File: src/rtl/mc_scoreboard_pkg.sv
// Shared types and constants for the multi-cycle scoreboard and the hazard unit.
// Register address width tracks REG_SIZE so both ends of the regWrite/writeReg path agree.
package mc_scoreboard_pkg;

    localparam int REG_SIZE = 5;
    localparam int SB_DEPTH = 4;
    localparam int SB_LAT_W = 4;

    typedef struct packed {
        logic                valid;
        logic [REG_SIZE-1:0] rd;
        logic [SB_LAT_W-1:0] cnt;
    } sb_entry_t;

    localparam logic [1:0] FORWARD_NONE = 2'b00;
    localparam logic [1:0] FORWARD_WB   = 2'b01;
    localparam logic [1:0] FORWARD_MEM  = 2'b10;

endpackage

File: src/rtl/mc_scoreboard_sb_prio_enc.sv
// Lowest-index priority encoder; o_idx is 0 when nothing is requested.
module sb_prio_enc #(
    parameter int N     = 4,
    parameter int IDX_W = (N > 1) ? $clog2(N) : 1
) (
    input  logic [N-1:0]     i_req,
    output logic             o_found,
    output logic [IDX_W-1:0] o_idx
);

    always_comb begin
        o_found = |i_req;
        o_idx   = '0;
        for (int i = N - 1; i >= 0; i--) begin
            if (i_req[i]) o_idx = IDX_W'(i);
        end
    end

endmodule

File: src/rtl/mc_scoreboard.sv
// Pending-write scoreboard for mul/div: tracks in-flight destinations, stalls decode, emits W-stage writes.
// Define SB_EARLY_RELEASE_EN to drop stallD for the entry being written back in its wb cycle.
module mc_scoreboard
    import mc_scoreboard_pkg::*;
#(
    parameter int REG_ADDR_W = REG_SIZE,
    parameter int DEPTH      = SB_DEPTH,
    parameter int LAT_W      = SB_LAT_W
) (
    input  logic                  clk,
    input  logic                  reset,
    input  logic                  issue_valid,
    input  logic [REG_ADDR_W-1:0] issue_rd,
    input  logic [LAT_W-1:0]      issue_lat,
    output logic                  issue_ready,
    input  logic [REG_ADDR_W-1:0] raddr1D,
    input  logic [REG_ADDR_W-1:0] raddr2D,
    output logic                  stallD,
    output logic                  wb_valid,
    output logic [REG_ADDR_W-1:0] wb_rd,
    output logic                  busy
);

    localparam int IDX_W = (DEPTH > 1) ? $clog2(DEPTH) : 1;

    typedef struct packed {
        logic                  valid;
        logic [REG_ADDR_W-1:0] rd;
        logic [LAT_W-1:0]      cnt;
    } entry_t;

    entry_t r_ent [DEPTH];

    logic [DEPTH-1:0] w_free, w_expired, w_waw, w_hit1, w_hit2, w_grant_oh, w_stall_mask;
    logic             w_free_found, w_grant_found, w_accept;
    logic [IDX_W-1:0] w_free_idx, w_grant_idx;
    logic [LAT_W-1:0] w_init_cnt;

    sb_prio_enc #(.N(DEPTH), .IDX_W(IDX_W)) u_free_sel (
        .i_req   (w_free),
        .o_found (w_free_found),
        .o_idx   (w_free_idx)
    );

    sb_prio_enc #(.N(DEPTH), .IDX_W(IDX_W)) u_wb_grant (
        .i_req   (w_expired),
        .o_found (w_grant_found),
        .o_idx   (w_grant_idx)
    );

    always_comb begin
        w_free     = '0;
        w_expired  = '0;
        w_waw      = '0;
        w_hit1     = '0;
        w_hit2     = '0;
        w_grant_oh = '0;
        for (int i = 0; i < DEPTH; i++) begin
            w_free[i]     = !r_ent[i].valid;
            w_expired[i]  = r_ent[i].valid && (r_ent[i].cnt == '0);
            w_waw[i]      = r_ent[i].valid && (r_ent[i].rd == issue_rd);
            w_hit1[i]     = r_ent[i].valid && (r_ent[i].rd == raddr1D);
            w_hit2[i]     = r_ent[i].valid && (r_ent[i].rd == raddr2D);
            w_grant_oh[i] = w_grant_found && (w_grant_idx == IDX_W'(i));
        end
    end

`ifdef SB_EARLY_RELEASE_EN
    assign w_stall_mask = ~w_grant_oh;
`else
    assign w_stall_mask = '1;
`endif

    // A granted entry is still valid this cycle, so it never counts as free: no same-cycle reuse.
    assign issue_ready = w_free_found && !((issue_rd != '0) && (|w_waw));
    assign w_accept    = issue_valid && issue_ready && (issue_rd != '0);
    assign w_init_cnt  = (issue_lat == '0) ? '0 : issue_lat - 1'b1;

    assign stallD   = ((raddr1D != '0) && (|(w_hit1 & w_stall_mask))) ||
                      ((raddr2D != '0) && (|(w_hit2 & w_stall_mask)));
    assign busy     = |(~w_free);
    // Entries discarded by reset must not leak a writeback in the reset cycle.
    assign wb_valid = w_grant_found && !reset;
    assign wb_rd    = wb_valid ? r_ent[w_grant_idx].rd : '0;

    always_ff @(posedge clk) begin
        if (reset) begin
            for (int i = 0; i < DEPTH; i++) r_ent[i] <= '0;
        end else begin
            for (int i = 0; i < DEPTH; i++) begin
                if (w_grant_oh[i]) begin
                    r_ent[i] <= '0;
                end else if (w_accept && (w_free_idx == IDX_W'(i))) begin
                    r_ent[i].valid <= 1'b1;
                    r_ent[i].rd    <= issue_rd;
                    r_ent[i].cnt   <= w_init_cnt;
                end else if (r_ent[i].valid && (r_ent[i].cnt != '0)) begin
                    r_ent[i].cnt <= r_ent[i].cnt - 1'b1;
                end
            end
        end
    end

endmodule

File: config.mk
export PLATFORM = ihp-sg13g2
export DESIGN_NAME = mc_scoreboard
export DESIGN_NICKNAME = d
export VERILOG_FILES = /design/src/rtl/mc_scoreboard_pkg.sv /design/src/rtl/mc_scoreboard_sb_prio_enc.sv /design/src/rtl/mc_scoreboard.sv
export SDC_FILE = /design/constraint.sdc
export NUM_CORES = 1
export LEC_CHECK = 0
export BUFFER_PORTS_ARGS = -buffer_cell sg13g2_buf_2
export CORE_MARGIN = 20
export CORE_UTILIZATION = 63
export CTS_CLUSTER_DIAMETER = 100
export DETAILED_ROUTE_END_ITERATION = 10
export PLACE_DENSITY = 0.84
export SYNTH_ARGS = -nofsm -noshare
export SYNTH_HDL_FRONTEND = slang
export SYNTH_SLANG_ARGS = --single-unit
File: constraint.sdc
create_clock -name clk -period 3.73 [get_ports clk]
set_input_delay 0.373 -clock clk [delete_from_list [all_inputs] [get_ports clk]]
set_output_delay 0.373 -clock clk [all_outputs]
set_load 0.05 [all_outputs]
==> results.sh, run 1 <==
export IMPL_outcome="completed"
export IMPL_irDropWorstVdd_mv=4.02
export IMPL_largest_register_ffs=40
export IMPL_fanout_violations=0
export IMPL_dpl_instance_area_sq_mm=0.00623
export IMPL_cts_setup_buffers=0
export IMPL_syn_avg_cell_area_sq_um=15.2
export IMPL_synth_distinct_cells=36
export IMPL_period_share_pct=53.6
export IMPL_via_per_inst=6.24
export IMPL_fmax_ghz=0.500
export IMPL_slew_headroom_pct=81.3
export IMPL_ys_top_cells_by_count="50 x xor2_1, 40 x dfrbpq_1, 31 x nand3_1, 31 x o21ai_1, 24 x nand2_1"
export IMPL_yosysSeqAreaShare_pct=30.0
export IMPL_area_growth_pct=-2.75
export IMPL_grt_pass1_wl_microns=18800
export IMPL_max_stage_delay_ns=0.35
export IMPL_largestRegisters="r_ent (40)"
export IMPL_critical_path_arrival_ns=1.63
export IMPL_yosysWarnings=1
export IMPL_crit_slowest_cell="nor4_1"
export IMPL_clock_latency_ns=0.22
export IMPL_worstRegToRegCells=6
export IMPL_tns_ns=0
export IMPL_worstPathCellList="nor4_1, and4_1, a22oi_1, or2_1, o21ai_1, buf_2"
export IMPL_hpwl_microns=9280
export IMPL_final_cell_area_sq_mm=0.00636
export IMPL_yosys_area_top_type="dfrbpq_1"
export IMPL_fin_crit_ns=2.00
export IMPL_wirelength_microns=11800
export IMPL_r2r_end="r_ent[3][4]$_SDFFCE_PN0P_"
export IMPL_port_buffer_count=30
export IMPL_clock_root_buffer="buf_4"
export IMPL_holdPathEnd="r_ent[0][5]$_SDFFCE_PN0P_"
export IMPL_num_vias=2927
export IMPL_synth_area_top_cells="dfrbpq_1 30%, xor2_1 11%, buf_8 7.9%, mux2_1 5.3%, nand3_1 4.3%"
export IMPL_drv_cap=0
export IMPL_p_leak_uw=0.251
export IMPL_hold_viol_final=0
export IMPL_insertedDiodeCount=0
export IMPL_grt_overflow_total=0
export IMPL_slew_violations=0
export IMPL_wl_per_cell_microns=25.2
export IMPL_yosysMostFrequentCell="xor2_1"
export IMPL_crit_buf_inv=1
export IMPL_cts_tree="built"
export IMPL_rows=26
export IMPL_syn_inst=429
export IMPL_die_x_microns=142
export IMPL_grt_setup_unrepaired="no"
export IMPL_ys_ff_latch=40
export IMPL_numCtsBuffers=9
export IMPL_io_pins=31
export IMPL_hp_start="issue_rd[1]"
export IMPL_crit_family="simple AND/OR/NAND/NOR gates"
export IMPL_grt_max_degree=9
export IMPL_drtAntennaViolNets=0
export IMPL_synth_flop_cell="dfrbpq_1"
export IMPL_hold_buffers=0
export IMPL_holdPathStages=3
export IMPL_netlist_area_sq_mm=0.00654
export IMPL_required_ns=3.36
export IMPL_gp_congestion=0.536
export IMPL_power_total_uw=922
export IMPL_coreArea_sq_mm=0.00995
export IMPL_setup_viol=0
export IMPL_grt_pass1_vias=2941
export IMPL_cts_sinks=40
export IMPL_top_register="r_ent"
export IMPL_cts_path_max_buffers=2
export IMPL_crit_path_end_kind="primary output"
export IMPL_post_route_drc_count=0
export IMPL_fin_nets=493
export IMPL_hold_path_class="in2reg"
export IMPL_layout_drive_gt1_share_pct=10.7
export IMPL_num_tap_cells=0
export IMPL_grt_use_total_pct=8.22
export IMPL_setup_worst_path_class="reg2out"
export IMPL_htreeDepth=3
export IMPL_cts_resized_gates=0
export IMPL_path_max_fanout=6
export IMPL_drt_iter0_markers=195
export IMPL_antenna_found_initial=0
export IMPL_crit_path_start_kind="flop"
export IMPL_tightest_slew_ns=0.468
export IMPL_finalClockSkew_ns=0.00658
export IMPL_reg2reg_slack_ns=2.02
export IMPL_clkTransAtPathRegs_ns=0.04
export IMPL_die_h_microns=142
export IMPL_synth_top_area_share_pct=30.0
export IMPL_drtPass1Iterations=4
export IMPL_r2r_start="r_ent[3][5]$_SDFFCE_PN0P_"
export IMPL_powerDensity_mw_per_mm2=145
export IMPL_dieArea_sq_mm=0.0201
export IMPL_initial_core_util_pct=65.7
## worst max-delay path by stage
stage	cells past startpoint	slack (ns)	start	to
final	6	1.73	r_ent[3][1]$_DFFE_PP_	wb_rd[1]
after floorplan	4	2.15	reset	wb_rd[0]
after CTS	6	1.73	r_ent[3][1]$_DFFE_PP_	wb_rd[1]
after detailed placement	8	1.68	issue_rd[1]	r_ent[3][4]$_SDFFCE_PN0P_
after global routing	6	1.65	r_ent[3][1]$_DFFE_PP_	wb_rd[1]
after global placement	8	1.69	issue_rd[4]	r_ent[3][4]$_SDFFCE_PN0P_
## per-stage QoR
stage          instances  setup WS (ns)  hold slack [ns]  util [%]
3_5_place_dp         460           1.68            0.368      62.6
4_1_cts              469           1.73            0.307      63.9
5_1_grt              469           1.65            0.305      63.9
2_1_floorplan        468           2.15            0.327         -
3_3_place_gp         460           1.69            0.354      62.6
6_report             469           1.73            0.315      63.9
## report_power, final
group	switching, uW	internal [uW]
registers	13.0	597
clock network	96.4	88.5
logic	78.0	49.6
## worst reg2reg max path, delay by kind of cell, from the launching register on
kind            cells  stage delay [ns]
simple gates        3             0.80
flops               1             0.28
mux                 1             0.19
xor+xnor            1             0.16
compound gates      1             0.16
## placed cells by master (no fill, tap or decap), drive strengths merged
cell type | Yosys | final
or2 | 11 | 11
nor4 | 15 | 15
a22oi | 15 | 15
and3 | 1 | 1
nand3b | 7 | 7
nor3 | 20 | 20
inv | 22 | 22
nor2b | 10 | 10
dfrbpq | 40 | 40
nor2 | 23 | 23
a221oi | 1 | 1
xnor2 | 10 | 10
nand2 | 24 | 24
a21oi | 10 | 10
mux2 | 19 | 19
or4 | 3 | 3
nand3 | 31 | 31
or3 | 2 | 2
o21ai | 31 | 31
buf | 55 | 56
and4 | 4 | 4
tiehi | 1 | 40
nand4 | 4 | 4
and2 | 16 | 16
a21o | 3 | 3
xor2 | 50 | 50
nand2b | 1 | 1
## final cells by class
| type | instances | area [sq um] |
|---|---|---|
| fillers | 536 | 3590 |
| multi-input cells | 311 | 3460 |
| flip-flops and latches | 40 | 1960 |
| repair buffers | 47 | 396 |
| tie cells | 40 | 290 |
| clock buffers | 9 | 131 |
| inverters | 22 | 122 |
## cells by family (layout without fill, tap and decap cells)
logic type	count (synthesis)	count (layout)	share of synthesized area, %
compound gates	60	60	9.07
xor+xnor	60	60	13.3
buf+inv	77	78	17.0
flops	40	40	30.0
mux	19	19	5.27
other cells	1	40	0.111
simple gates	172	172	25.3
## per-layer routing
layer | share of wire [%] | wire length (microns) | track usage [%]
Metal5 | 0.14 | 17 | 0
Metal4 | 4.6 | 541 | 0.165
Metal3 | 44 | 5170 | 12.4
Metal2 | 51 | 6070 | 21.4
Power figures use the tool's default switching activity.
==> run 2: changes to the inputs <==
ABC_AREA = 1   (was not set)
CORE_UTILIZATION = 55   (was 63)
PLACE_DENSITY = 0.78   (was 0.84)
clock period = 1.64 ns   (was 3.73 ns; I/O delays follow)
==> run 2 against run 1 <==
Global-route usage grew 0.51 points. Clock skew shrank 0.0011 ns. Hold slack got worse by 0.14 ns. Critical endpoint unchanged. Power grew 150%.
==> results.sh, run 2 <==
export IMPL_drtAntennaViolNets=0
export IMPL_powerDensity_mw_per_mm2=351
export IMPL_max_stage_delay_ns=0.20
export IMPL_p_sw_share_pct=23.8
export IMPL_power_total_uw=2300
export IMPL_die_h_microns=142
export IMPL_fin_nets=561
export IMPL_synth_distinct_cells=30
export IMPL_area_growth_pct=14.6
export IMPL_wirelength_microns=12700
export IMPL_antenna_found_initial=0
export IMPL_hold_viol_final=0
export IMPL_slew_violations=0
export IMPL_yosysWarnings=1
export IMPL_slew_headroom_pct=88.1
export IMPL_clock_latency_ns=0.23
export IMPL_ys_top_cells_by_count="84 x nand2_1, 47 x inv_1, 44 x o21ai_1, 40 x dfrbpq_1, 37 x nor2_1"
export IMPL_port_buffer_count=30
export IMPL_drt_iter0_markers=224
export IMPL_required_ns=1.48
export IMPL_finalClockSkew_ns=0.00545
export IMPL_irDropWorstVdd_mv=5.77
export IMPL_critical_path_arrival_ns=1.38
export IMPL_ys_ff_latch=40
export IMPL_drv_cap=0
export IMPL_initial_core_util_pct=57.2
export IMPL_largestRegisters="r_ent (40)"
export IMPL_outcome="completed"
export IMPL_p_leak_uw=0.245
export IMPL_clock_power_share_pct=18.4
export IMPL_p_comb_share_pct=19.6
export IMPL_clkTransAtPathRegs_ns=0.04
export IMPL_io_pins=31
export IMPL_wl_per_cell_microns=23.6
export IMPL_synth_flop_cell="dfrbpq_1"
export IMPL_crit_path_start_kind="flop"
export IMPL_grt_pass1_wl_microns=19600
export IMPL_final_cell_mix="77 x nand2_1, 44 x o21ai_1, 43 x inv_1"
export IMPL_period_share_pct=93.9
export IMPL_via_per_inst=6.05
export IMPL_gp_congestion=0.500
export IMPL_post_route_drc_count=0
export IMPL_coreArea_sq_mm=0.0100
export IMPL_yosysSeqAreaShare_pct=34.3
export IMPL_die_x_microns=142
export IMPL_path_max_fanout=6
export IMPL_grt_use_total_pct=8.73
export IMPL_netlist_area_sq_mm=0.00572
export IMPL_fmax_ghz=0.649
export IMPL_hold_path_class="in2reg"
export IMPL_power_frac_seq_pct=62.0
export IMPL_clock_root_buffer="buf_4"
export IMPL_insertedDiodeCount=0
export IMPL_p_sw_uw=547
export IMPL_grt_max_degree=9
export IMPL_top_register="r_ent"
export IMPL_fin_crit_ns=1.54
export IMPL_syn_avg_cell_area_sq_um=12.8
export IMPL_worstPathCellList="nor3_2, nand2_2, nor2_2, nand2_2, nand2_2, nand2_2, buf_2, a21oi_2, o21ai_1, a21oi_2, buf_8"
export IMPL_num_vias=3250
export IMPL_crit_path_end_kind="primary output"
export IMPL_post_place_ws_ns=0.0275
export IMPL_tns_ns=0
export IMPL_num_tap_cells=0
export IMPL_numCtsBuffers=9
export IMPL_largest_register_ffs=40
export IMPL_setup_viol=0
export IMPL_tightest_slew_ns=0.300
export IMPL_hpwl_microns=10100
export IMPL_yosys_area_top_type="dfrbpq_1"
export IMPL_timing_final_ws_setup_ns=0.0994
export IMPL_cts_path_max_buffers=2
export IMPL_yosysMostFrequentCell="nand2_1"
export IMPL_synth_top_area_share_pct=34.3
export IMPL_synth_area_top_cells="dfrbpq_1 34%, nand2_1 11%, o21ai_1 7.0%, xnor2_1 5.1%, a22oi_1 4.7%"
export IMPL_grt_overflow_total=0
export IMPL_cts_sinks=40
export IMPL_crit_slowest_cell="dfrbpq_2"
export IMPL_rows=26
export IMPL_dieArea_sq_mm=0.0202
export IMPL_drtPass1Iterations=4
export IMPL_worst_path_most_repeated_cell="nand2_2"
export IMPL_fanout_violations=0
export IMPL_hold_buffers=0
export IMPL_power_internal_uw=1750
export IMPL_layout_commonest_cell="nand2_1"
export IMPL_setup_worst_path_class="reg2out"
export IMPL_grt_pass1_vias=3066
export IMPL_layout_drive_gt1_share_pct=21.2
export IMPL_cts_tree="built"
export IMPL_htreeDepth=3
export IMPL_syn_inst=445
[run 2: cell count changes in the layout (fill, tap and decap cells not counted), sizes merged, moves of 9 or more]
cell,previous run,this run
a22oi,15,25
inv,22,59
nand2,24,90
mux2,19,0
o21ai,31,44
and2,16,3
buf,56,79
nor3,20,11
or2,11,1
nor2,23,39
xor2,50,17
xnor2,10,20
a21oi,10,21
[run 2: metrics by stage]
step	hold slack [ns]	cells	instance area [sq um]	utilization, %
floorplan	0.270	484	6000	-
global placement	0.285	516	6100	61.0
CTS	0.174	525	6290	62.9
global route	0.162	537	6550	65.5
detailed placement	0.287	516	6100	61.0
finish	0.178	537	6550	65.5
[run 2: cells by family after synthesis]
| group | count (synthesis) | synth area share [%] |
|---|---|---|
| AOI/OAI and AO/OA | 93 | 15.8 |
| xor gates and xnor gates | 37 | 9.40 |
| buffers and inverters | 85 | 13.1 |
| DFF | 40 | 34.3 |
| other | 1 | 0.127 |
| and+or+nand+nor | 189 | 27.3 |
[run 2: power groups by stage]
stage | sequential (uW) | clock (uW) | combinational, uW
floorplan | 1420 | 0 | 298
global placement | 1430 | 0 | 379
detailed placement | 1440 | 0 | 392
CTS | 1420 | 427 | 401
global route | 1430 | 469 | 492
finish | 1430 | 423 | 450
[run 2: path summary, 6_finish.rpt]
check | start | slack, ns | depth (start not counted) | to
setup reg to reg | r_ent[0][6]$_SDFFCE_PN0P_ | 0.11 | 14 | r_ent[3][0]$_DFFE_PP_
hold / removal | issue_rd[4] | 0.18 | 3 | r_ent[0][8]$_SDFFCE_PN0P_
hold reg to reg | r_ent[2][2]$_SDFFCE_PN0P_ | 0.30 | 2 | r_ent[2][2]$_SDFFCE_PN0P_
setup / recovery | r_ent[3][1]$_DFFE_PP_ | 0.1 | 11 | wb_rd[1]
[run 2: worst max-delay path: cells and delay by family, from the launching register on]
family                 cells  cell delay, ns
AND/OR/NAND/NOR            6            0.50
AO/OA/AOI/OAI              3            0.23
buffers and inverters      2            0.23
flip-flops                 1            0.20
[run 2: cell type report]
cell class | instances | area [sq um]
clock buffers | 9 | 131
flip-flops and latches | 40 | 1980
tie cells | 40 | 290
inverters | 59 | 372
multi-input cells | 319 | 3130
fillers | 545 | 3450
repair buffers | 70 | 655
[run 2: what timing repair did]
action	CTS	global route
setup endpoints to repair	5	20
endpoints found under the hold margin	0	0
resized for setup	12	46
setup buffers	0	12
pin swaps	0	9
[run 2: routing by layer]
metal   wire length (microns)  up-vias  global-route usage, %
Metal1                      -     1629                      -
Metal2                   6370     1464                   23.2
Metal3                   5170      155                   12.5
Metal4                   1150        2                  0.658
Metal5                      2        -                      0
==> run 3: changes to the inputs <==
--- a/constraint.sdc
+++ b/constraint.sdc
@@ -3,2 +3,2 @@
 set_output_delay 0.164 -clock clk [all_outputs]
-set_load 0.05 [all_outputs]
+set_load 0.005 [all_outputs]
==> run 3 against run 2 <==
Clock skew up 0.00060 ns. Largest cell class unchanged. Highest routed layer is now Metal4. Sequential cell count unchanged. Critical path depth up 1. Combinational power down 13%. Sequential share of layout area up 0.69 points. Wire length up 0.80%. Hold slack better by 0.0014 ns. Clock power about the same. Worst setup slack better by 0.018 ns. Sequential power about the same.
==> results.sh, run 3 (synthesis gave the netlist of run 2 again) <==
export IMPL_layout_commonest_cell="nand2_1"
export IMPL_powerDensity_mw_per_mm2=351
export IMPL_clock_root_buffer="buf_4"
export IMPL_crit_slowest_cell="dfrbpq_2"
export IMPL_outcome="completed"
export IMPL_worst_path_most_repeated_cell="nand2_2"
export IMPL_num_vias=3351
export IMPL_area_growth_pct=11.8
export IMPL_required_ns=1.73
export IMPL_dieArea_sq_mm=0.0202
export IMPL_rows=26
export IMPL_fin_crit_ns=1.52
export IMPL_port_buffer_count=30
export IMPL_post_place_ws_ns=0.00363
export IMPL_grt_use_total_pct=8.77
export IMPL_largest_register_ffs=40
export IMPL_via_per_inst=6.31
export IMPL_path_max_fanout=6
export IMPL_grt_pass1_wl_microns=19600
export IMPL_grtUsagemetal2_pct=23.1
export IMPL_largestRegisters="r_ent (40)"
export IMPL_period_share_pct=92.8
export IMPL_hp_start="issue_rd[4]"
export IMPL_wl_per_cell_microns=24.1
export IMPL_holdPathEnd="r_ent[0][8]$_SDFFCE_PN0P_"
export IMPL_fanout_violations=0
export IMPL_regArea_sq_mm=0.00197
export IMPL_crit_path_start_kind="flop"
export IMPL_max_stage_delay_ns=0.23
export IMPL_io_pins=31
export IMPL_crit_buf_inv=2
export IMPL_drtPass1Iterations=4
export IMPL_slew_violations=0
export IMPL_final_cell_mix="78 x nand2_1, 44 x o21ai_1, 41 x inv_1"
export IMPL_insertedDiodeCount=0
export IMPL_hold_path_class="in2reg"
export IMPL_wirelength_microns=12800
export IMPL_holdPathStages=3
export IMPL_reg2reg_slack_ns=0.12
export IMPL_fin_nets=555
export IMPL_multi_input_area_sq_mm=0.00309
export IMPL_coreArea_sq_mm=0.0100
export IMPL_drt_iter0_markers=308
export IMPL_clock_latency_ns=0.23
export IMPL_setup_worst_path_class="reg2reg"
export IMPL_finalClockSkew_ns=0.00605
export IMPL_cts_sinks=40
export IMPL_antenna_found_initial=0
export IMPL_cts_tree="built"
export IMPL_drv_cap=0
export IMPL_dp_cells=513
export IMPL_use_metal3_pct=12.4
export IMPL_cp_depth=12
export IMPL_initial_core_util_pct=57.2
export IMPL_timing_final_ws_setup_ns=0.118
export IMPL_drtAntennaViolNets=0
export IMPL_crit_family="simple AND/OR/NAND/NOR gates"
export IMPL_r2r_end="r_ent[0][0]$_SDFFCE_PN0P_"
export IMPL_worstPathCellList="xnor2_1, nand2_1, nor2_1, nand2_2, nand2_2, nor2_2, nand4_1, buf_1, nor3_2, buf_2, a21oi_1, o21ai_1"
export IMPL_slew_headroom_pct=89.4
export IMPL_p_leak_uw=0.251
export IMPL_num_tap_cells=0
export IMPL_r2r_start="r_ent[3][6]$_SDFFCE_PN0P_"
export IMPL_irDropWorstVdd_mv=6.94
export IMPL_top_usage_layer="Metal2"
export IMPL_setup_viol=0
export IMPL_use_metal4_pct=1.10
export IMPL_gp_congestion=0.495
export IMPL_critical_path_arrival_ns=1.61
export IMPL_layout_drive_gt1_share_pct=19.0
export IMPL_top_register="r_ent"
export IMPL_fmax_ghz=0.657
export IMPL_grt_overflow_total=0
export IMPL_grt_pass1_vias=3079
export IMPL_die_h_microns=142
export IMPL_htreeDepth=3
export IMPL_die_x_microns=142
export IMPL_clkTransAtPathRegs_ns=0.05
export IMPL_fillers=551
export IMPL_tns_ns=0
export IMPL_hpwl_microns=10200
export IMPL_cts_path_max_buffers=2
export IMPL_final_cells=531
export IMPL_hold_viol_final=0
export IMPL_crit_path_end_kind="flop"
export IMPL_hold_buffers=0
export IMPL_tightest_slew_ns=0.265
export IMPL_worstRegToRegCells=12
export IMPL_numCtsBuffers=9
export IMPL_grt_max_degree=9
export IMPL_post_route_drc_count=0
run 3: cell types whose count changed in the layout (fill, tap and decap cells not counted), sizes merged:
cell	before	now
buf	79	73
run 3: routing by layer:
metal / part of all wire [%] / wire, microns / vias up
Metal2: 49 / 6260 / 1512
Metal1: - / - / 1618
Metal3: 41 / 5200 / 221
Metal4: 10 / 1340 / 0
Metal5: 0 / 0 / -
run 3: timing repair:
| item | CTS | global route |
|---|---|---|
| pin swaps | 0 | 7 |
| setup buffers | 0 | 10 |
| endpoints found under the setup margin | 5 | 30 |
| gates resized for setup | 13 | 25 |
run 3: layout make-up:
type | count | area share (%)
tie cells | 40 | 4.54
repair buffers | 64 | 8.34
inverters | 59 | 5.87
clock buffers | 9 | 2.04
flip-flops and latches | 40 | 30.8
multi-input cells | 319 | 48.4
run 3: power by group:
group / total (uW) / internal (uW) / switching [uW]
clock: 425 / 201 / 224
combinational: 392 / 139 / 254
sequential: 1430 / 1390 / 36.4
total: 2240 / 1730 / 514
run 3: worst max path at each step:
stage                              startpoint                         to  slack, ns
floorplan           r_ent[1][8]$_SDFFCE_PN0P_  r_ent[0][5]$_SDFFCE_PN0P_       0.31
global route        r_ent[0][0]$_SDFFCE_PN0P_                   wb_rd[4]      -0.01
global placement                  issue_rd[3]      r_ent[3][2]$_DFFE_PP_       0.11
finish              r_ent[3][6]$_SDFFCE_PN0P_  r_ent[0][0]$_SDFFCE_PN0P_       0.12
detailed placement                issue_rd[3]  r_ent[0][7]$_SDFFCE_PN0P_      0.004
CTS                 r_ent[0][0]$_SDFFCE_PN0P_                   wb_rd[2]       0.02
run 3: worst min-delay path: cells and delay by family:
kind,cells,cell delay [ns]
buffers and inverters,1,0.11
and+or+nand+nor,1,0.06
AOI/OAI and AO/OA,1,0.04
run 3: stage by stage:
stage | hold WS [ns] | area (sq um) | power [uW] | util, %
floorplan | 0.270 | 6000 | 1700 | -
global placement | 0.281 | 6070 | 1790 | 60.7
detailed placement | 0.284 | 6070 | 1800 | 60.7
CTS | 0.168 | 6260 | 2230 | 62.6
global route | 0.163 | 6390 | 2340 | 63.9
finish | 0.180 | 6390 | 2240 | 63.9
